Note: the PDK is modified. The flow below ran on IHP SG13G2 with a modified .lib file, in which the cells' delays, pin capacitances and power were randomly rescaled. The results are therefore not those of the original IHP SG13G2. The other PDK files (.lef, .gds, wire RC) are unchanged.

[config.mk]
export PLATFORM = ihp-sg13g2
export DESIGN_NAME = data_disaggregate
export DESIGN_NICKNAME = d
export VERILOG_FILES = /design/src/rtl/data_agg_pkg.sv /design/src/rtl/data_disaggregate.sv
export SDC_FILE = /design/constraint.sdc
export NUM_CORES = 1
export LEC_CHECK = 0
export BUFFER_PORTS_ARGS = -buffer_cell sg13g2_buf_2
export CAP_MARGIN = 30
export CELL_PAD_IN_SITES_DETAIL_PLACEMENT = 1
export CELL_PAD_IN_SITES_GLOBAL_PLACEMENT = 1
export CORE_MARGIN = 30
export CORE_UTILIZATION = 38
export DETAILED_ROUTE_END_ITERATION = 12
export GPL_TIMING_DRIVEN = 1
export LIB_FILES = /design/modified/sg13g2_stdcell_typ_1p20V_25C.lib
export PLACE_DENSITY_LB_ADDON = 0.05
export SYNTH_ARGS = -nofsm -noshare
export SYNTH_HDL_FRONTEND = slang
export SYNTH_SLANG_ARGS = --single-unit
[constraint.sdc]
create_clock -name clk -period 2.7 [get_ports clk]
set_input_delay 0.54 -clock clk [delete_from_list [all_inputs] [get_ports clk]]
set_output_delay 0.54 -clock clk [all_outputs]
set_load 0.02 [all_outputs]
[src/rtl/data_agg_pkg.sv]
// Shared constants and state type for the 23-bit aggregation and
// disaggregation gearboxes.
package data_agg_pkg;

    localparam int IN_W  = 23;
    localparam int OUT_W = 16;
    localparam int BUF_W = IN_W + OUT_W - 1;
    localparam int CNT_W = 6;

    typedef enum logic {
        RUN   = 1'b0,
        FLUSH = 1'b1
    } state_t;

endpackage

[src/rtl/data_disaggregate.sv]
// 23-to-16 bit gearbox: LSB-first bit stream re-sliced into 16-bit words,
// with a flush that drains a zero-padded trailing partial word.
module data_disaggregate
    import data_agg_pkg::*;
(
    input  logic             clk,
    input  logic             rst,
    input  logic             valid_src,
    input  logic [IN_W-1:0]  data_in,
    output logic             rdy_src,
    output logic [OUT_W-1:0] data_out,
    output logic             valid_sink,
    input  logic             rdy_sink,
    input  logic             flush,
    output logic             flush_done,
    output logic [CNT_W-1:0] fill_level
);

    state_t           r_state;
    logic [BUF_W-1:0] r_buf;
    logic [CNT_W-1:0] r_cnt;
    logic             r_flush_done;

    logic             w_push;
    logic             w_pop;
    logic [BUF_W-1:0] w_buf_pop;
    logic [BUF_W-1:0] w_buf_nxt;
    logic [CNT_W-1:0] w_cnt_pop;
    logic [CNT_W-1:0] w_cnt_nxt;

    assign rdy_src    = (r_state == RUN) &&
                        (r_cnt <= CNT_W'(BUF_W - IN_W));
    assign valid_sink = (r_cnt >= CNT_W'(OUT_W)) ||
                        ((r_state == FLUSH) && (r_cnt != '0));
    assign data_out   = r_buf[OUT_W-1:0];
    assign fill_level = r_cnt;
    assign flush_done = r_flush_done;

    assign w_push = valid_src & rdy_src;
    assign w_pop  = valid_sink & rdy_sink;

    // A partial word popped during flush empties the buffer entirely.
    always_comb begin
        w_buf_pop = r_buf;
        w_cnt_pop = r_cnt;
        if (w_pop) begin
            w_buf_pop = r_buf >> OUT_W;
            if (r_cnt >= CNT_W'(OUT_W))
                w_cnt_pop = r_cnt - CNT_W'(OUT_W);
            else
                w_cnt_pop = '0;
        end
        w_buf_nxt = w_buf_pop;
        w_cnt_nxt = w_cnt_pop;
        if (w_push) begin
            w_buf_nxt = w_buf_pop |
                ({{(BUF_W-IN_W){1'b0}}, data_in} << w_cnt_pop);
            w_cnt_nxt = w_cnt_pop + CNT_W'(IN_W);
        end
    end

    always_ff @(posedge clk or negedge rst) begin
        if (!rst) begin
            r_state      <= RUN;
            r_buf        <= '0;
            r_cnt        <= '0;
            r_flush_done <= 1'b0;
        end else begin
            r_buf        <= w_buf_nxt;
            r_cnt        <= w_cnt_nxt;
            r_flush_done <= 1'b0;
            unique case (r_state)
                RUN: begin
                    if (flush)
                        r_state <= FLUSH;
                end
                FLUSH: begin
                    if (r_cnt == '0) begin
                        r_state      <= RUN;
                        r_flush_done <= 1'b1;
                    end
                end
            endcase
        end
    end

    // Push needs cnt <= 15 and pop needs cnt >= 16 (or FLUSH, no push).
    always @(posedge clk) begin
        if (rst)
            assert (!(w_push && w_pop));
    end

endmodule

[ihp-sg13g2_excerpts/config.mk]
# Some lines of ihp-sg13g2/config.mk
# The design's config.mk overrides what is set with ?=.
export DONT_USE_CELLS += \
sg13g2_lgcp_1 \
sg13g2_sighold \
sg13g2_slgcp_1 \
sg13g2_dfrbp_2
export MIN_ROUTING_LAYER    ?= Metal2
export MAX_ROUTING_LAYER    ?= Metal5
[ihp-sg13g2_excerpts/tech.lef]
# Some lines of ihp-sg13g2/lef/sg13g2_tech.lef
LAYER Metal1
  TYPE ROUTING ;
  DIRECTION HORIZONTAL ;
  PITCH 0.42 ;
  WIDTH 0.16 ;
END Metal1
LAYER Metal2
  TYPE ROUTING ;
  DIRECTION VERTICAL ;
  PITCH 0.48 ;
  WIDTH 0.20 ;
END Metal2
LAYER Metal3
  TYPE ROUTING ;
  DIRECTION HORIZONTAL ;
  PITCH 0.42 ;
  WIDTH 0.20 ;
END Metal3
LAYER Metal4
  TYPE ROUTING ;
  DIRECTION VERTICAL ;
  PITCH 0.48 ;
  WIDTH 0.20 ;
END Metal4
LAYER Metal5
  TYPE ROUTING ;
  DIRECTION HORIZONTAL ;
  PITCH 0.42 ;
  WIDTH 0.20 ;
END Metal5
# Some lines of ihp-sg13g2/lef/sg13g2_stdcell.lef
SITE CoreSite
  CLASS CORE ;
  SIZE 0.48 BY 3.78 ;
END CoreSite
[ihp-sg13g2_excerpts/setRC.tcl]
# Some lines of ihp-sg13g2/setRC.tcl
# kohm/um and pF/um, for estimates until the routed wires are extracted.
set_layer_rc -layer Metal2 -resistance 2.53519E-03 -capacitance 1.69121E-04
set_layer_rc -layer Metal3 -resistance 1.54329E-03 -capacitance 1.82832E-04
set_layer_rc -layer Metal4 -resistance 6.31424E-04 -capacitance 1.66454E-04
set_layer_rc -layer Metal5 -resistance 6.84051E-04 -capacitance 8.57431E-05
set_wire_rc -signal -resistance 2.07259E-03 -capacitance 1.73072E-04
set_wire_rc -clock -resistance 2.48603E-03 -capacitance 1.44812E-04
[ihp-sg13g2_excerpts/modified/cells.lib]
/* modified .lib (not the original values) */
/* Excerpt of the modified library that the flow read. Cells: for some kinds of gate, the type with
   the most instances after synthesis of the first run. Some cells of the worst setup path after
   synthesis of the first run are included. Some of that path's arcs have their delay table, with
   only the index points near the path's slews and loads. Of an arc's conditions, only those that
   set its delay on the path are kept. Further tables are examples, with their first few index
   points only. Everything else is left out. */
/* /design/modified/sg13g2_stdcell_typ_1p20V_25C.lib (modified) */
library (sg13g2_stdcell_typ_1p20V_25C) {
  delay_model : table_lookup;
  capacitive_load_unit (1,pf);
  leakage_power_unit : "1pW";
  time_unit : "1ns";
  voltage_unit : "1V";
  nom_voltage : 1.2;
  power_lut_template (POWER_7x7ds1) {
    variable_1 : input_transition_time;
    variable_2 : total_output_net_capacitance;
  }
  lu_table_template (TIMING_DELAY_7x7ds1) {
    variable_1 : input_net_transition;
    variable_2 : total_output_net_capacitance;
  }
  power_lut_template (passive_POWER_7x1ds1) {
    variable_1 : input_transition_time;
  }
  cell (sg13g2_a21oi_1) {
    area : 9.072;
    cell_leakage_power : 225.52;
    pin (Y) {
      direction : "output";
      function : "!((A1*A2)+B1)";
    }
    pin (A1) {
      direction : "input";
      capacitance : 0.00298378;
    }
    pin (A2) {
      direction : "input";
      capacitance : 0.003019;
    }
    pin (B1) {
      direction : "input";
      capacitance : 0.00284951;
    }
  }
  cell (sg13g2_a21oi_2) {
    area : 14.5152;
    pin (Y) {
      direction : "output";
      function : "!((A1*A2)+B1)";
      timing () {
        related_pin : "A2";
        timing_sense : negative_unate;
        timing_type : combinational;
        cell_fall (TIMING_DELAY_7x7ds1) {
          index_1 ("0.0186, 0.0966, 0.174, 0.3294, 0.6408");
          index_2 ("0.001, 0.0468");
          values ( \
            "0.0741197, 0.251024", \
            "0.125035, 0.319068", \
            "0.157679, 0.377796", \
            "0.202548, 0.474783", \
            "0.262277, 0.626277" \
          );
        }
      }
    }
    pin (A1) {
      direction : "input";
      capacitance : 0.00575491;
    }
    pin (A2) {
      direction : "input";
      capacitance : 0.00601948;
    }
    pin (B1) {
      direction : "input";
      capacitance : 0.00558371;
    }
  }
  cell (sg13g2_a221oi_1) {
    area : 14.5152;
    pin (Y) {
      direction : "output";
      function : "!((A1*A2)+(B1*B2)+C1)";
      timing () {
        related_pin : "A1";
        timing_sense : negative_unate;
        timing_type : combinational;
        when : "(A2 * B1 * !B2 * !C1)";
        cell_rise (TIMING_DELAY_7x7ds1) {
          index_1 ("0.0966, 0.174");
          index_2 ("0.001, 0.0234, 0.039");
          values ( \
            "0.245949, 0.614796, 0.865798", \
            "0.281756, 0.65657, 0.908105" \
          );
        }
      }
      timing () {
        related_pin : "B2";
        timing_sense : negative_unate;
        timing_type : combinational;
        when : "(A1 * !A2 * B1 * !C1)";
        cell_rise (TIMING_DELAY_7x7ds1) {
          index_1 ("0.0186, 0.0966, 0.174");
          index_2 ("0.001, 0.0234");
          values ( \
            "0.195352, 0.558558", \
            "0.248006, 0.614414", \
            "0.28663, 0.663101" \
          );
        }
      }
    }
    pin (A1) {
      direction : "input";
      capacitance : 0.00293688;
    }
    pin (A2) {
      direction : "input";
      capacitance : 0.00297245;
    }
    pin (B1) {
      direction : "input";
      capacitance : 0.00289528;
    }
    pin (B2) {
      direction : "input";
      capacitance : 0.00299038;
    }
    pin (C1) {
      direction : "input";
      capacitance : 0.00282734;
    }
  }
  cell (sg13g2_and2_1) {
    area : 9.072;
    cell_leakage_power : 231.185;
    pin (X) {
      direction : "output";
      function : "(A*B)";
    }
    pin (A) {
      direction : "input";
      capacitance : 0.00233916;
    }
    pin (B) {
      direction : "input";
      capacitance : 0.00233323;
    }
  }
  cell (sg13g2_and2_2) {
    area : 10.8864;
    pin (X) {
      direction : "output";
      function : "(A*B)";
      timing () {
        related_pin : "B";
        timing_sense : positive_unate;
        timing_type : combinational;
        cell_rise (TIMING_DELAY_7x7ds1) {
          index_1 ("0.0186, 0.0966");
          index_2 ("0.001, 0.0468");
          values ( \
            "0.129573, 0.246327", \
            "0.179979, 0.297792" \
          );
        }
      }
    }
    pin (A) {
      direction : "input";
      capacitance : 0.00233555;
    }
    pin (B) {
      direction : "input";
      capacitance : 0.00234896;
    }
  }
  cell (sg13g2_buf_1) {
    area : 7.2576;
    cell_leakage_power : 177.61;
    pin (X) {
      direction : "output";
      function : "A";
    }
    pin (A) {
      direction : "input";
      capacitance : 0.00244446;
    }
  }
  cell (sg13g2_buf_8) {
    area : 23.5872;
    pin (X) {
      direction : "output";
      function : "A";
      timing () {
        related_pin : "A";
        timing_sense : positive_unate;
        timing_type : combinational;
        cell_rise (TIMING_DELAY_7x7ds1) {
          index_1 ("0.0186, 0.0966");
          index_2 ("0.001, 0.1872");
          values ( \
            "0.103919, 0.239402", \
            "0.174242, 0.311913" \
          );
        }
        cell_fall (TIMING_DELAY_7x7ds1) {
          index_1 ("0.174, 0.3294");
          index_2 ("0.001, 0.1872");
          values ( \
            "0.232383, 0.360568", \
            "0.298854, 0.436131" \
          );
        }
      }
    }
    pin (A) {
      direction : "input";
      capacitance : 0.00925104;
    }
  }
  cell (sg13g2_dfrbpq_1) {
    area : 48.9888;
    cell_leakage_power : 1092.5;
    pin (Q) {
      direction : "output";
      function : "IQ";
      timing () {
        related_pin : "CLK";
        timing_sense : non_unate;
        timing_type : rising_edge;
        cell_rise (TIMING_DELAY_7x7ds1) {
          index_1 ("0.0186, 0.0966, 0.174");
          index_2 ("0.001, 0.0234");
          values ( \
            "0.164128, 0.232634", \
            "0.203577, 0.272687", \
            "0.23053, 0.299513" \
          );
        }
      }
    }
    pin (CLK) {
      direction : "input";
      capacitance : 0.00246502;
      internal_power () {
        rise_power (passive_POWER_7x1ds1) {
          index_1 ("0.0186, 0.0966");
          values ( \
            "0.0121515, 0.0117266" \
          );
        }
      }
    }
    pin (D) {
      direction : "input";
      capacitance : 0.00126346;
    }
    pin (RESET_B) {
      direction : "input";
      capacitance : 0.00452713;
    }
    ff (IQ,IQN) {
      clear : "RESET_B'";
      clocked_on : "CLK";
      next_state : "D";
    }
  }
  cell (sg13g2_inv_1) {
    area : 5.4432;
    cell_leakage_power : 81.9042;
    pin (Y) {
      direction : "output";
      function : "!(A)";
      timing () {
        related_pin : "A";
        timing_sense : negative_unate;
        timing_type : combinational;
        cell_rise (TIMING_DELAY_7x7ds1) {
          index_1 ("0.0186, 0.0966, 0.174");
          index_2 ("0.001, 0.0234, 0.039");
          values ( \
            "0.0205647, 0.0848969, 0.128137", \
            "0.0398334, 0.127379, 0.172342", \
            "0.0494593, 0.16103, 0.211237" \
          );
        }
      }
    }
    pin (A) {
      direction : "input";
      capacitance : 0.00240866;
    }
  }
  cell (sg13g2_mux2_1) {
    area : 18.144;
    cell_leakage_power : 300.534;
    pin (X) {
      direction : "output";
      function : "(!S*A0)+(S*A1)";
      timing () {
        related_pin : "A0";
        timing_sense : positive_unate;
        timing_type : combinational;
        cell_rise (TIMING_DELAY_7x7ds1) {
          index_1 ("0.0186, 0.0966, 0.174");
          index_2 ("0.001, 0.0234");
          values ( \
            "0.0902045, 0.170837", \
            "0.130753, 0.211765", \
            "0.158346, 0.240378" \
          );
        }
      }
      internal_power () {
        related_pin : "S";
        rise_power (POWER_7x7ds1) {
          index_1 ("0.0186, 0.0966");
          index_2 ("0.001, 0.0234, 0.039");
          values ( \
            "0.00989368, 0.0103085, 0.0103385", \
            "0.00979412, 0.0101879, 0.0102516" \
          );
        }
      }
    }
    pin (A0) {
      direction : "input";
      capacitance : 0.00239127;
    }
    pin (A1) {
      direction : "input";
      capacitance : 0.00248076;
    }
    pin (S) {
      direction : "input";
      capacitance : 0.00434327;
    }
  }
  cell (sg13g2_nand2_1) {
    area : 7.2576;
    cell_leakage_power : 86.9328;
    pin (Y) {
      direction : "output";
      function : "!(A*B)";
      timing () {
        related_pin : "A";
        timing_sense : negative_unate;
        timing_type : combinational;
        cell_rise (TIMING_DELAY_7x7ds1) {
          index_1 ("0.0186, 0.0966, 0.174");
          index_2 ("0.001, 0.0234");
          values ( \
            "0.0358944, 0.137239", \
            "0.0690548, 0.204631", \
            "0.0856033, 0.258027" \
          );
        }
      }
    }
    pin (A) {
      direction : "input";
      capacitance : 0.00268391;
    }
    pin (B) {
      direction : "input";
      capacitance : 0.00276965;
    }
  }
  cell (sg13g2_nor2_1) {
    area : 7.2576;
    cell_leakage_power : 104.484;
    pin (Y) {
      direction : "output";
      function : "!(A+B)";
      timing () {
        related_pin : "A";
        timing_sense : negative_unate;
        timing_type : combinational;
        cell_rise (TIMING_DELAY_7x7ds1) {
          index_1 ("0.0186, 0.0966");
          index_2 ("0.001, 0.0234");
          values ( \
            "0.0444648, 0.183292", \
            "0.0695472, 0.216282" \
          );
        }
      }
    }
    pin (A) {
      direction : "input";
      capacitance : 0.00349678;
    }
    pin (B) {
      direction : "input";
      capacitance : 0.00335692;
    }
  }
  cell (sg13g2_o21ai_1) {
    area : 9.072;
    cell_leakage_power : 208.956;
    pin (Y) {
      direction : "output";
      function : "!((A1+A2)*B1)";
      timing () {
        related_pin : "A1";
        timing_sense : negative_unate;
        timing_type : combinational;
        cell_rise (TIMING_DELAY_7x7ds1) {
          index_1 ("0.0186, 0.0966, 0.174");
          index_2 ("0.001, 0.0234, 0.039");
          values ( \
            "0.0842203, 0.28177, 0.41704", \
            "0.120139, 0.3226, 0.458227", \
            "0.143494, 0.357544, 0.493667" \
          );
        }
      }
      internal_power () {
        related_pin : "B1";
        rise_power (POWER_7x7ds1) {
          index_1 ("0.0186, 0.0966");
          index_2 ("0.001, 0.0234, 0.039");
          values ( \
            "0.00172614, 0.00224959, 0.00224182", \
            "0.00156982, 0.00200902, 0.00204874" \
          );
        }
      }
    }
    pin (A1) {
      direction : "input";
      capacitance : 0.00323669;
    }
    pin (A2) {
      direction : "input";
      capacitance : 0.00320698;
    }
    pin (B1) {
      direction : "input";
      capacitance : 0.00308124;
    }
  }
  cell (sg13g2_or2_1) {
    area : 9.072;
    cell_leakage_power : 216.003;
    pin (X) {
      direction : "output";
      function : "(A+B)";
      timing () {
        related_pin : "A";
        timing_sense : positive_unate;
        timing_type : combinational;
        cell_rise (TIMING_DELAY_7x7ds1) {
          index_1 ("0.0186, 0.0966, 0.174");
          index_2 ("0.001, 0.0234");
          values ( \
            "0.0924414, 0.200639", \
            "0.15339, 0.262446", \
            "0.192695, 0.303177" \
          );
        }
      }
    }
    pin (A) {
      direction : "input";
      capacitance : 0.00207375;
    }
    pin (B) {
      direction : "input";
      capacitance : 0.00192958;
    }
  }
  cell (sg13g2_xnor2_1) {
    area : 14.5152;
    cell_leakage_power : 329.156;
    pin (Y) {
      direction : "output";
      function : "!(A^B)";
      timing () {
        related_pin : "A";
        timing_sense : non_unate;
        timing_type : combinational;
        cell_rise (TIMING_DELAY_7x7ds1) {
          index_1 ("0.0186, 0.0966, 0.174");
          index_2 ("0.001, 0.0234");
          values ( \
            "0.0815942, 0.279622", \
            "0.122907, 0.327875", \
            "0.148571, 0.369551" \
          );
        }
      }
    }
    pin (A) {
      direction : "input";
      capacitance : 0.00460987;
    }
    pin (B) {
      direction : "input";
      capacitance : 0.00417241;
    }
  }
}
Results with the modified .lib:
**Cells and area after synthesis of the first run, for the excerpt's cell types**

Cells by type:

| cell type | number | area (sq um) |
|---|---|---|
| o21ai_1 | 48 | 435.5 |
| dfrbpq_1 | 46 | 2,253.5 |
| nand2_1 | 45 | 326.6 |
| nor2_1 | 45 | 326.6 |
| a21oi_1 | 37 | 335.7 |
| buf_1 | 30 | 217.7 |
| a221oi_1 | 23 | 333.8 |
| mux2_1 | 21 | 381.0 |
| and2_1 | 16 | 145.2 |
| inv_1 | 16 | 87.1 |
| or2_1 | 10 | 90.7 |
| buf_8 | 5 | 117.9 |
| a21oi_2 | 4 | 58.1 |
| xnor2_1 | 2 | 29.0 |
| and2_2 | 1 | 10.9 |
| types not in the excerpt (15) | 119 | 1,229.4 |
| all cells | 468 | 6,378.7 |

**Worst setup path after synthesis of the first run, arc by arc**

Ideal clock, no wire load.

- Path kind: input-to-reg
- Arrival at the input port: 0.5400 ns

Arc by arc:

| cell type | arc | transitions | slew at the input (ns) | load (pF) | arc delay (ns) | arrival at the output (ns) |
|---|---|---|---|---|---|---|
| buf_8 | A to X | rise to rise | 0.0000 | 0.0252 | 0.1047 | 0.6447 |
| and2_2 | B to X | rise to rise | 0.0468 | 0.0094 | 0.1693 | 0.8140 |
| buf_8 | A to X | rise to rise | 0.0584 | 0.0221 | 0.1553 | 0.9693 |
| a21oi_2 | A2 to Y | rise to fall | 0.0490 | 0.0238 | 0.1855 | 1.1548 |
| buf_8 | A to X | fall to fall | 0.1906 | 0.0282 | 0.2584 | 1.4132 |
| a221oi_1 | B2 to Y | fall to rise | 0.0614 | 0.0092 | 0.3575 | 1.7706 |
| a21oi_2 | A2 to Y | rise to fall | 0.3345 | 0.0060 | 0.2333 | 2.0039 |
| a221oi_1 | A1 to Y | fall to rise | 0.1367 | 0.0012 | 0.2687 | 2.2727 |

- Arrival: 2.2727 ns
- Required time: 2.5289 ns
- Setup slack: 0.2563 ns

Results with the modified .lib:
==> qor.csv, run 1 <==
stage;metric;value;unit
pwr;Max VDD drop;5.17;mV
detailed_routing;WL per Instance;34.1;um
die;core area;16600;um2
synth;post-synthesis mux area share;0.0597;
clock_tree;TritonCTS buffer count;9;
synth;Seq cells post-synth;46;
sta;Slew HR;0.807;
sta;max-fanout violation count;0;
synth;simple-gate share of the synthesized area;0.243;
pwr;total chip power;4.01;mW
sta;fin crit period;2.54;ns
synth;largest family of logic cells by synthesized area;simple AND/OR/NAND/NOR gates;
place;dpl hpwl;16.4;mm
grt;total global-route track usage;0.0734;
setup_path;Worst Path Max Fanout;7;
clock_tree;clk sinks;46;
place;Placed Instance Area;7100;um2
outcome;outcome;finished, final reports clean;
place;routability cong.;0.510;
grt;global-route wire length before repair;29.5;mm
finish;share of layout cells above drive strength 1;0.165;
synth;Synth top cells by count;o21ai_1 (48), dfrbpq_1 (46), nand2_1 (45), nor2_1 (45), a21oi_1 (37);
die;DIE AREA;35900;um2
die;Die Width;190;um
synth;Cell variety after synth;30;
finish;design area;7350;um2
synth;average size of a mapped cell;13.6;um2
sta;Max Clock Freq;394;MHz
synth;Mapped Nets;496;
sta;RSZ-0062 raised after global routing;false;
die;# Taps;0;
sta;endpoints failing setup;0;
synth;Syn Inst Count;468;
setup_path;crit start category;flip-flop;
finish;number of diodes;0;
detailed_routing;Routed Antenna Nets;0;
setup_path;CP arrival;2.89;ns
grt;number of global-route vias before repair;4104;
place;IO buf count;52;
die;die extent in y;190;um
detailed_routing;Routed WL;19.8;mm
finish;final core occ;0.443;
detailed_routing;initial drt markers;210;
run;Max Cap Viol;0;
setup_path;crit end category;flip-flop;
sta;clock skew;0.00912;ns
synth;area leader, netlist;dfrbpq_1;
setup_path;Crit Path Class;flip-flop to flip-flop;
synth;Most used DFF post-synth;dfrbpq_1;
synth;cell area after synthesis;6380;um2
clock_tree;Worst-Skew Late Latency;0.48;ns
synth;most frequent cell after synthesis;o21ai_1;
die;starting density of the core;0.384;
grt;initial antenna violation count;0;
clock_tree;H-Tree Depth;3;
clock_tree;clk slew on worst S/H paths;0.09;ns
pwr;Power Dens Cells;545;nW/um2
synth;top cell type's share of synthesized area;0.353;
clock_tree;clk buf depth;2;
sta;Slew Viols, Final;0;
synth;area fraction in compound gates after synthesis;0.242;
hold_path;Worst Hold Class;input port to flip-flop;
finish;Final #Nets;609;
detailed_routing;# DRC;0;
clock_tree;root buffer cell;buf_4;
synth;YS warnings;1;
detailed_routing;Pre-antenna DRT Iters;4;
grt;pin count of the biggest net entering global routing;9;
synth;Seq/Total Area, Yosys;0.353;
setup_path;CP required;3.04;ns
synth;xor/xnor share of the synthesized area;0.00455;
synth;synth top area cells;dfrbpq_1 (35%), o21ai_1 (6.8%), mux2_1 (6.0%);
pwr;Leakage;682;nW
finish;Area Growth Syn to Fin;15.2;%
grt;total gr overflow;0;
sta;Slew @ Worst Pin;0.485;ns
clock_tree;CTS tree;done;
detailed_routing;vias;3834;
die;io pins;53;
sta;final worst path period share;0.941;
die;placement row count;34;
detailed_routing;routed vias/inst;6.60;
sta;final hold violation count;0;
cell families (layout without fill, tap and decap cells):
kind of cell    count (synthesis)  after routing
xor+xnor                        2              2
buf+inv                        71            184
simple gates                  183            183
compound gates                145            145
mux                            21             21
flops                          46             46
state kept, by name, summed over array words and instances, names as in the netlist:
signal / count
fill_level: 6
flush_done: 1
r_buf: 38
r_state: 1
stage by stage:
step	instances	TNS [ns]	hold slack (ns)	setup slack [ns]
global placement	562	-3.21	0.321	-0.362
finish	581	0	0.283	0.159
detailed placement	562	-3.80	0.327	-0.375
CTS	573	0	0.252	0.0420
floorplan	468	0	0.304	0.256
global route	581	0	0.232	0.0474
worst paths after layout:
| check | start | end | slack (ns) | depth (start not counted) |
|---|---|---|---|---|
| min in group asynchronous | rst | r_buf[12] | 0.74 | 2 |
| min | flush | r_state | 0.28 | 3 |
| max in group asynchronous | rst | fill_level[2] | 1.67 | 2 |
| max reg2reg | fill_level[0] | r_buf[20] | 0.16 | 7 |
| min reg2reg | r_buf[33] | r_buf[33] | 0.35 | 2 |
| max | fill_level[0] | r_buf[20] | 0.16 | 7 |
power breakdown:
group | total (mW) | internal, mW | switching, mW
Clock | 0.339 | 0.190 | 0.149
Sequential | 1.46 | 1.36 | 0.0979
Combinational | 2.21 | 1.05 | 1.15
Total | 4.01 | 2.61 | 1.40
area by class of cell:
class,instances,area [um2]
fillers,1265,9250
flip-flops and latches,46,2260
clock buffers,11,145
inverters,16,87.1
repair buffers,157,1340
multi-input cells,351,3520
placed cells by master, fill, tap and decap left out, types with 13 or more instances in the layout:
cell,n
buf_1,83
buf_2,71
o21ai_1,48
nand2_1,45
nor2_1,45
dfrbpq_1,45
a21oi_1,36
a221oi_1,23
mux2_1,21
a22oi_1,20
nand2b_1,18
inv_1,16
and2_1,16
a21o_1,13
metal layers:
metal | routed length [um] | global-route usage | part of all wire | vias to the layer above
Metal5 | 7 | 0 | 0.00035 | -
Metal4 | 1030 | 0.00271 | 0.052 | 2
Metal2 | 9420 | 0.173 | 0.48 | 1842
Metal1 | - | - | - | 1897
Metal3 | 9330 | 0.123 | 0.47 | 93
worst max-delay path, cell delays in order (launching register included):
cell and delay [ns]:
dfrbpq_1 0.33, buf_1 0.34, buf_1 0.37, a21oi_1 0.14, a22oi_1 0.37, a21oi_1 0.35
a221oi_1 0.39, o21ai_1 0.11
what timing repair did:
| action | CTS | global route |
|---|---|---|
| pin swaps | 0 | 3 |
| endpoints found under the setup margin | 1 | 25 |
| hold buffers | 0 | 0 |
| setup buffers | 0 | 8 |
| gates resized for setup | 1 | 10 |
Power figures use the tool's default switching activity.
==> run 2, diff against run 1 <==
--- a/config.mk
+++ b/config.mk
@@ -5,12 +5,14 @@
 export SDC_FILE = /design/constraint.sdc
 export NUM_CORES = 1
 export LEC_CHECK = 0
+export ABC_AREA = 1
 export BUFFER_PORTS_ARGS = -buffer_cell sg13g2_buf_2
 export CAP_MARGIN = 30
 export CELL_PAD_IN_SITES_DETAIL_PLACEMENT = 1
 export CELL_PAD_IN_SITES_GLOBAL_PLACEMENT = 1
 export CORE_MARGIN = 30
 export CORE_UTILIZATION = 38
+export CTS_CLUSTER_SIZE = 7
 export DETAILED_ROUTE_END_ITERATION = 12
 export GPL_TIMING_DRIVEN = 1
 export LIB_FILES = /design/modified/sg13g2_stdcell_typ_1p20V_25C.lib
Results with the modified .lib:
==> run 2 against run 1 <==
Against the previous run: sequential cell count unchanged; clock power increased by 61%; synthesized cell count grew 26%; clock skew about the same; design area up 13%; critical path depth increased by 10; fmax grew 4.7%; non-clock buffer count decreased by 43; routed wire length shrank 8.0%; largest power group unchanged.
==> qor.csv, run 2 <==
stage;metric;value;unit
finish;Reg area;2250;um2
place;dpl hpwl;15.6;mm
hold_path;Worst Hold Class;flip-flop to flip-flop;
sta;endpoints failing setup;0;
finish;share of layout cells above drive strength 1;0.307;
clock_tree;PostCTS Resize Cnt;0;
die;DIE AREA;40000;um2
detailed_routing;Routed Antenna Nets;0;
detailed_routing;routed vias/inst;5.68;
sta;hold_ws;0.387;ns
sta;Max Clock Freq;412;MHz
clock_tree;clk buf depth;2;
die;core area;18900;um2
setup_path;worst r2r src;fill_level[3];
detailed_routing;WL per Instance;26.9;um
setup_path;Crit Path Class;flip-flop to flip-flop;
place;IO buf count;52;
finish;Fillers;1453;
synth;YS warnings;1;
synth;Seq cells post-synth;46;
grt;number of global-route vias before repair;4092;
finish;Biggest register;r_buf;
detailed_routing;initial drt markers;183;
grt;initial antenna violation count;0;
synth;average size of a mapped cell;12.6;um2
clock_tree;root buffer cell;buf_8;
synth;Synth top cells by count;nor2_1 (125), inv_1 (87), nor3_1 (69), nor2_2 (58), nor3_2 (47);
synth;synth top area cells;dfrbpq_1 (30%), nor2_1 (12%), nor3_2 (10%);
finish;most frequent cells in the layout;nor2_1 (125), inv_1 (87), nor3_1 (69), nor2_2 (58), buf_2 (56);
sta;Slew @ Worst Pin;0.436;ns
synth;top cell type's share of synthesized area;0.303;
sta;fin crit period;2.43;ns
sta;max-fanout violation count;0;
synth;area leader, netlist;dfrbpq_1;
synth;Mapped Nets;620;
sta;Slew HR;0.826;
detailed_routing;# DRC;0;
pwr;total chip power;4.77;mW
setup_path;CP arrival;2.68;ns
hold_path;Hold Crit Start;r_buf[24];
synth;Seq/Total Area, Yosys;0.303;
setup_path;beginning of the critical path;fill_level[3];
sta;RSZ-0062 raised after global routing;false;
finish;Final #Nets;705;
setup_path;CP required;2.95;ns
setup_path;Worst Path Max Fanout;6;
sta;final worst path period share;0.899;
pwr;Leakage;770;nW
pwr;switching share of total power;0.373;
synth;cell area after synthesis;7440;um2
detailed_routing;Pre-antenna DRT Iters;4;
die;Die Width;200;um
pwr;combinational share of power;0.564;
pwr;Switching Power;1.78;mW
sta;final hold violation count;0;
clock_tree;Post-CTS Setup Inserts;0;
clock_tree;CTS tree;done;
finish;Largest register FFs;38;
synth;Syn Inst Count;592;
synth;most frequent cell after synthesis;nor2_1;
sta;clock skew;0.00866;ns
grt;total global-route track usage;0.0625;
finish;Area Growth Syn to Fin;12.1;%
clock_tree;Worst-Skew Late Latency;0.38;ns
die;io pins;53;
setup_path;crit end category;flip-flop;
finish;area occupied by multi-input gates;4070;um2
grt;pin count of the biggest net entering global routing;9;
detailed_routing;vias;3848;
die;die extent in y;200;um
finish;design area;8330;um2
outcome;outcome;finished, final reports clean;
place;routability cong.;0.495;
synth;Cell variety after synth;29;
synth;Most used DFF post-synth;dfrbpq_1;
setup_path;crit start category;flip-flop;
pwr;Power Dens Cells;572;nW/um2
grt;global-route wire length before repair;28.1;mm
clock_tree;clk slew on worst S/H paths;0.06;ns
pwr;Cell Int Power;2.99;mW
finish;number of diodes;0;
run;Max Cap Viol;0;
die;# Taps;0;
clock_tree;TritonCTS buffer count;9;
die;starting density of the core;0.393;
clock_tree;cts hold-fix bufs;0;
pwr;clock power share;0.115;
grt;total gr overflow;0;
clock_tree;H-Tree Depth;3;
sta;Slew Viols, Final;0;
finish;commonest non-fill, non-tap cell in the layout;nor2_1;
pwr;Flop pwr share;0.322;
place;Placed Instance Area;8090;um2
die;placement row count;36;
detailed_routing;Routed WL;18.2;mm
clock_tree;clk sinks;46;
pwr;Max VDD drop;6.51;mV
finish;final core occ;0.440;
run 2: changes by cell type after synthesis, moves of 22 or more:
| cell | previous run | this run |
|---|---|---|
| nor2_1 | 45 | 125 |
| nor2b_1 | 7 | 44 |
| a21oi_1 | 37 | 15 |
| nor3_1 | 12 | 69 |
| nor2_2 | 1 | 58 |
| nor3_2 | 0 | 47 |
| inv_1 | 16 | 87 |
| o21ai_1 | 48 | 9 |
| nand2_1 | 45 | 3 |
run 2: worst max-delay path, stage by stage, from the launching register on:
cell and delay, ns:
dfrbpq_1 0.27, inv_2 0.06, nand2_2 0.08, nor2_2 0.07
nor4_2 0.34, nor2_2 0.24, buf_2 0.31, nor2_2 0.12
nor3_2 0.05, nor2_1 0.20, nor2_2 0.10, nor2_2 0.09
nor2_2 0.05, nor3_1 0.09, nor2b_1 0.06, nor2b_1 0.07
nor2b_1 0.05, inv_1 0.03
run 2: kinds of logic (layout without fill, tap and decap cells):
group | Yosys count | in the layout | synth area share
compound gates | 36 | 36 | 0.0512
xor+xnor | 1 | 1 | 0.00195
buf+inv | 137 | 222 | 0.149
flops | 46 | 46 | 0.303
mux | 5 | 5 | 0.0122
simple gates | 367 | 367 | 0.482
run 2: metal layers:
metal,routed length (um),global-route usage,up-vias
Metal1,-,-,2054
Metal2,9950,0.156,1755
Metal3,7940,0.0997,39
Metal4,323,0,0
Metal5,0,0,-
run 2: final cells by class:
type,instances,area share
multi-input cells,409,0.489
inverters,97,0.0686
flip-flops and latches,46,0.270
repair buffers,114,0.145
clock buffers,11,0.0272
run 2: worst paths after layout:
path / slack (ns) / end / cells past startpoint
setup reg to reg: 0.27 / r_buf[33] / 17
hold / removal: 0.39 / r_buf[24] / 2
setup / recovery: 0.27 / r_buf[33] / 17
max in group asynchronous: 1.45 / r_buf[25] / 3
hold reg to reg: 0.39 / r_buf[24] / 2
min in group asynchronous: 0.51 / r_buf[0] / 1
run 2: power groups by stage:
| stage | Sequential, mW | Clock [mW] | Combinational, mW |
|---|---|---|---|
| 3_3_place_gp | 1.55 | 0 | 2.67 |
| 4_1_cts | 1.54 | 0.559 | 2.71 |
| 2_1_floorplan | 1.54 | 0 | 1.99 |
| 3_5_place_dp | 1.56 | 0 | 2.70 |
| 6_report | 1.53 | 0.547 | 2.69 |
| 5_1_grt | 1.56 | 0.584 | 2.96 |
run 2: through the flow:
stage / setup WS [ns] / instances / setup TNS (ns)
floorplan: 0.547 / 592 / 0
global placement: -0.0545 / 666 / -0.462
detailed placement: -0.129 / 666 / -1.35
CTS: 0.126 / 677 / 0
global route: 0.0379 / 677 / 0
finish: 0.273 / 677 / 0
==> run 3, diff against run 2 <==
--- a/config.mk
+++ b/config.mk
@@ -5,8 +5,7 @@
 export SDC_FILE = /design/constraint.sdc
 export NUM_CORES = 1
 export LEC_CHECK = 0
-export ABC_AREA = 1
-export BUFFER_PORTS_ARGS = -buffer_cell sg13g2_buf_2
+export ABC_AREA = 0
 export CAP_MARGIN = 30
 export CELL_PAD_IN_SITES_DETAIL_PLACEMENT = 1
 export CELL_PAD_IN_SITES_GLOBAL_PLACEMENT = 1
@@ -14,6 +13,7 @@
 export CORE_UTILIZATION = 38
 export CTS_CLUSTER_SIZE = 7
 export DETAILED_ROUTE_END_ITERATION = 12
+export DONT_BUFFER_PORTS = 1
 export GPL_TIMING_DRIVEN = 1
 export LIB_FILES = /design/modified/sg13g2_stdcell_typ_1p20V_25C.lib
 export PLACE_DENSITY_LB_ADDON = 0.05
Results with the modified .lib:
==> run 3 against run 2 <==
Against the previous run: critical path depth down 13; cell count down 23%; sequential share of layout area rose by 6.2 points; core utilization decreased by 3.2 points; sequential power about the same; clock power down 37%; highest routed layer unchanged.
==> qor.csv, run 3 (same netlist as run 1, synthesis figures left out) <==
stage;metric;value;unit
die;core area;16600;um2
clock_tree;Worst-Skew Late Latency;0.49;ns
detailed_routing;initial drt markers;204;
sta;Max Clock Freq;400;MHz
detailed_routing;Routed Metal3 length;9.08;mm
sta;RSZ-0062 raised after global routing;false;
detailed_routing;Pre-antenna DRT Iters;4;
finish;commonest non-fill, non-tap cell in the layout;buf_1;
finish;Largest register FFs;38;
outcome;outcome;finished, final reports clean;
sta;endpoints failing setup;0;
sta;Slew HR;0.793;
place;Placed Instance Area;6560;um2
finish;Final #Nets;548;
clock_tree;clk buf depth;2;
place;dpl hpwl;15.8;mm
setup_path;crit start category;flip-flop;
die;io pins;53;
pwr;Cell Int Power;2.47;mW
detailed_routing;WL per Instance;36.7;um
place;IO buf count;0;
detailed_routing;# DRC;0;
detailed_routing;Routed WL;19.1;mm
clock_tree;CTS tree;done;
die;placement row count;34;
pwr;Leakage;721;nW
finish;Biggest register;r_buf;
pwr;Flop pwr share;0.399;
finish;most frequent cells in the layout;buf_1 (82), o21ai_1 (48), dfrbpq_1 (46), nor2_1 (45), nand2_1 (44);
die;starting density of the core;0.384;
pwr;switching share of total power;0.355;
clock_tree;H-Tree Depth;3;
sta;Setup TNS;0;ns
detailed_routing;Metal4 WL post-DR;669;um
detailed_routing;wire length on Metal2;9.32;mm
sta;final hold violation count;0;
finish;number of diodes;0;
grt;total gr overflow;0;
sta;Slew @ Worst Pin;0.519;ns
die;die extent in y;190;um
detailed_routing;routed vias/inst;6.97;
grt;number of global-route vias before repair;3782;
setup_path;CP arrival;1.96;ns
die;# Taps;0;
clock_tree;cts hold-fix bufs;0;
pwr;Switching Power;1.36;mW
detailed_routing;Routed Antenna Nets;0;
finish;share of layout cells above drive strength 1;0.0654;
detailed_routing;vias;3624;
die;Die Width;190;um
grt;pin count of the biggest net entering global routing;47;
sta;clock skew;0.0154;ns
run;Max Cap Viol;0;
grt;total global-route track usage;0.0705;
place;routability cong.;0.518;
finish;design area;6770;um2
sta;hold_ws;0.144;ns
setup_path;Crit Path Class;flip-flop to primary output;
clock_tree;clk sinks;46;
clock_tree;clk slew on worst S/H paths;0.10;ns
sta;Slew Viols, Final;0;
setup_path;Register-to-Register Path Depth;7;
sta;final worst path period share;0.926;
setup_path;CP required;2.16;ns
sta;max-fanout violation count;0;
pwr;Max VDD drop;6.18;mV
finish;final core occ;0.408;
grt;initial antenna violation count;0;
grt;global-route wire length before repair;28.3;mm
pwr;clock power share;0.091;
setup_path;Worst Path Max Fanout;8;
setup_path;crit end category;primary output;
clock_tree;root buffer cell;buf_4;
hold_path;Worst Hold Class;input port to async pin;
finish;Area Growth Syn to Fin;6.11;%
sta;fin crit period;2.50;ns
pwr;Power Dens Cells;566;nW/um2
pwr;total chip power;3.83;mW
clock_tree;TritonCTS buffer count;9;
pwr;combinational share of power;0.510;
die;DIE AREA;35900;um2
## run 3: power groups by stage
stage / sequential, mW / clock, mW / combinational (mW)
after CTS: 1.54 / 0.354 / 1.93
after detailed placement: 1.57 / 0 / 1.92
after global placement: 1.57 / 0 / 1.90
after global routing: 1.56 / 0.378 / 2.13
after floorplan: 1.47 / 0 / 1.41
final: 1.53 / 0.347 / 1.95
## run 3: timing repair
item                                    CTS  global route
pin swaps                                 0             5
endpoints found under the setup margin    6            13
setup buffers                             0             6
gates cloned                              0             0
resized for setup                         1             5
## run 3: per-stage QoR
step / setup slack (ns) / instances
after detailed placement: -0.124 / 503
final: 0.200 / 520
after global placement: -0.0602 / 503
after CTS: 0.139 / 514
after global routing: 0.0274 / 520
after floorplan: 0.256 / 468
## run 3: per-layer routing
layer   vias to the layer above  part of all wire  global-route usage
Metal1                     1778                 -                   -
Metal2                     1756              0.49               0.168
Metal3                       90              0.48               0.119
Metal4                        0             0.035            0.000123
Metal5                        -                 0                   0
## run 3: critical path: stages, from the launching register on
cell      delay [ns]
dfrbpq_1        0.29
buf_8           0.24
or4_1           0.37
a21o_1          0.30
buf_1           0.26
## run 3: final cells by class
type                            count  area [um2]
Fill cell                        1243        9820
Multi-Input combinational cell    351        3510
Sequential cell                    46        2250
Timing Repair Buffer               96         769
Clock buffer                       11         145
Inverter                           16        87.1
## run 3: path summary, 6_finish.rpt
| path | from | end | slack, ns |
|---|---|---|---|
| max reg2reg | fill_level[0] | r_buf[24] | 0.22 |
| max | fill_level[1] | valid_sink | 0.20 |
| min | rst | flush_done | 0.14 |
| max in group asynchronous | rst | r_buf[4] | 2.49 |
| min in group clk | flush | r_state | 0.15 |
| min reg2reg | r_buf[36] | r_buf[36] | 0.35 |
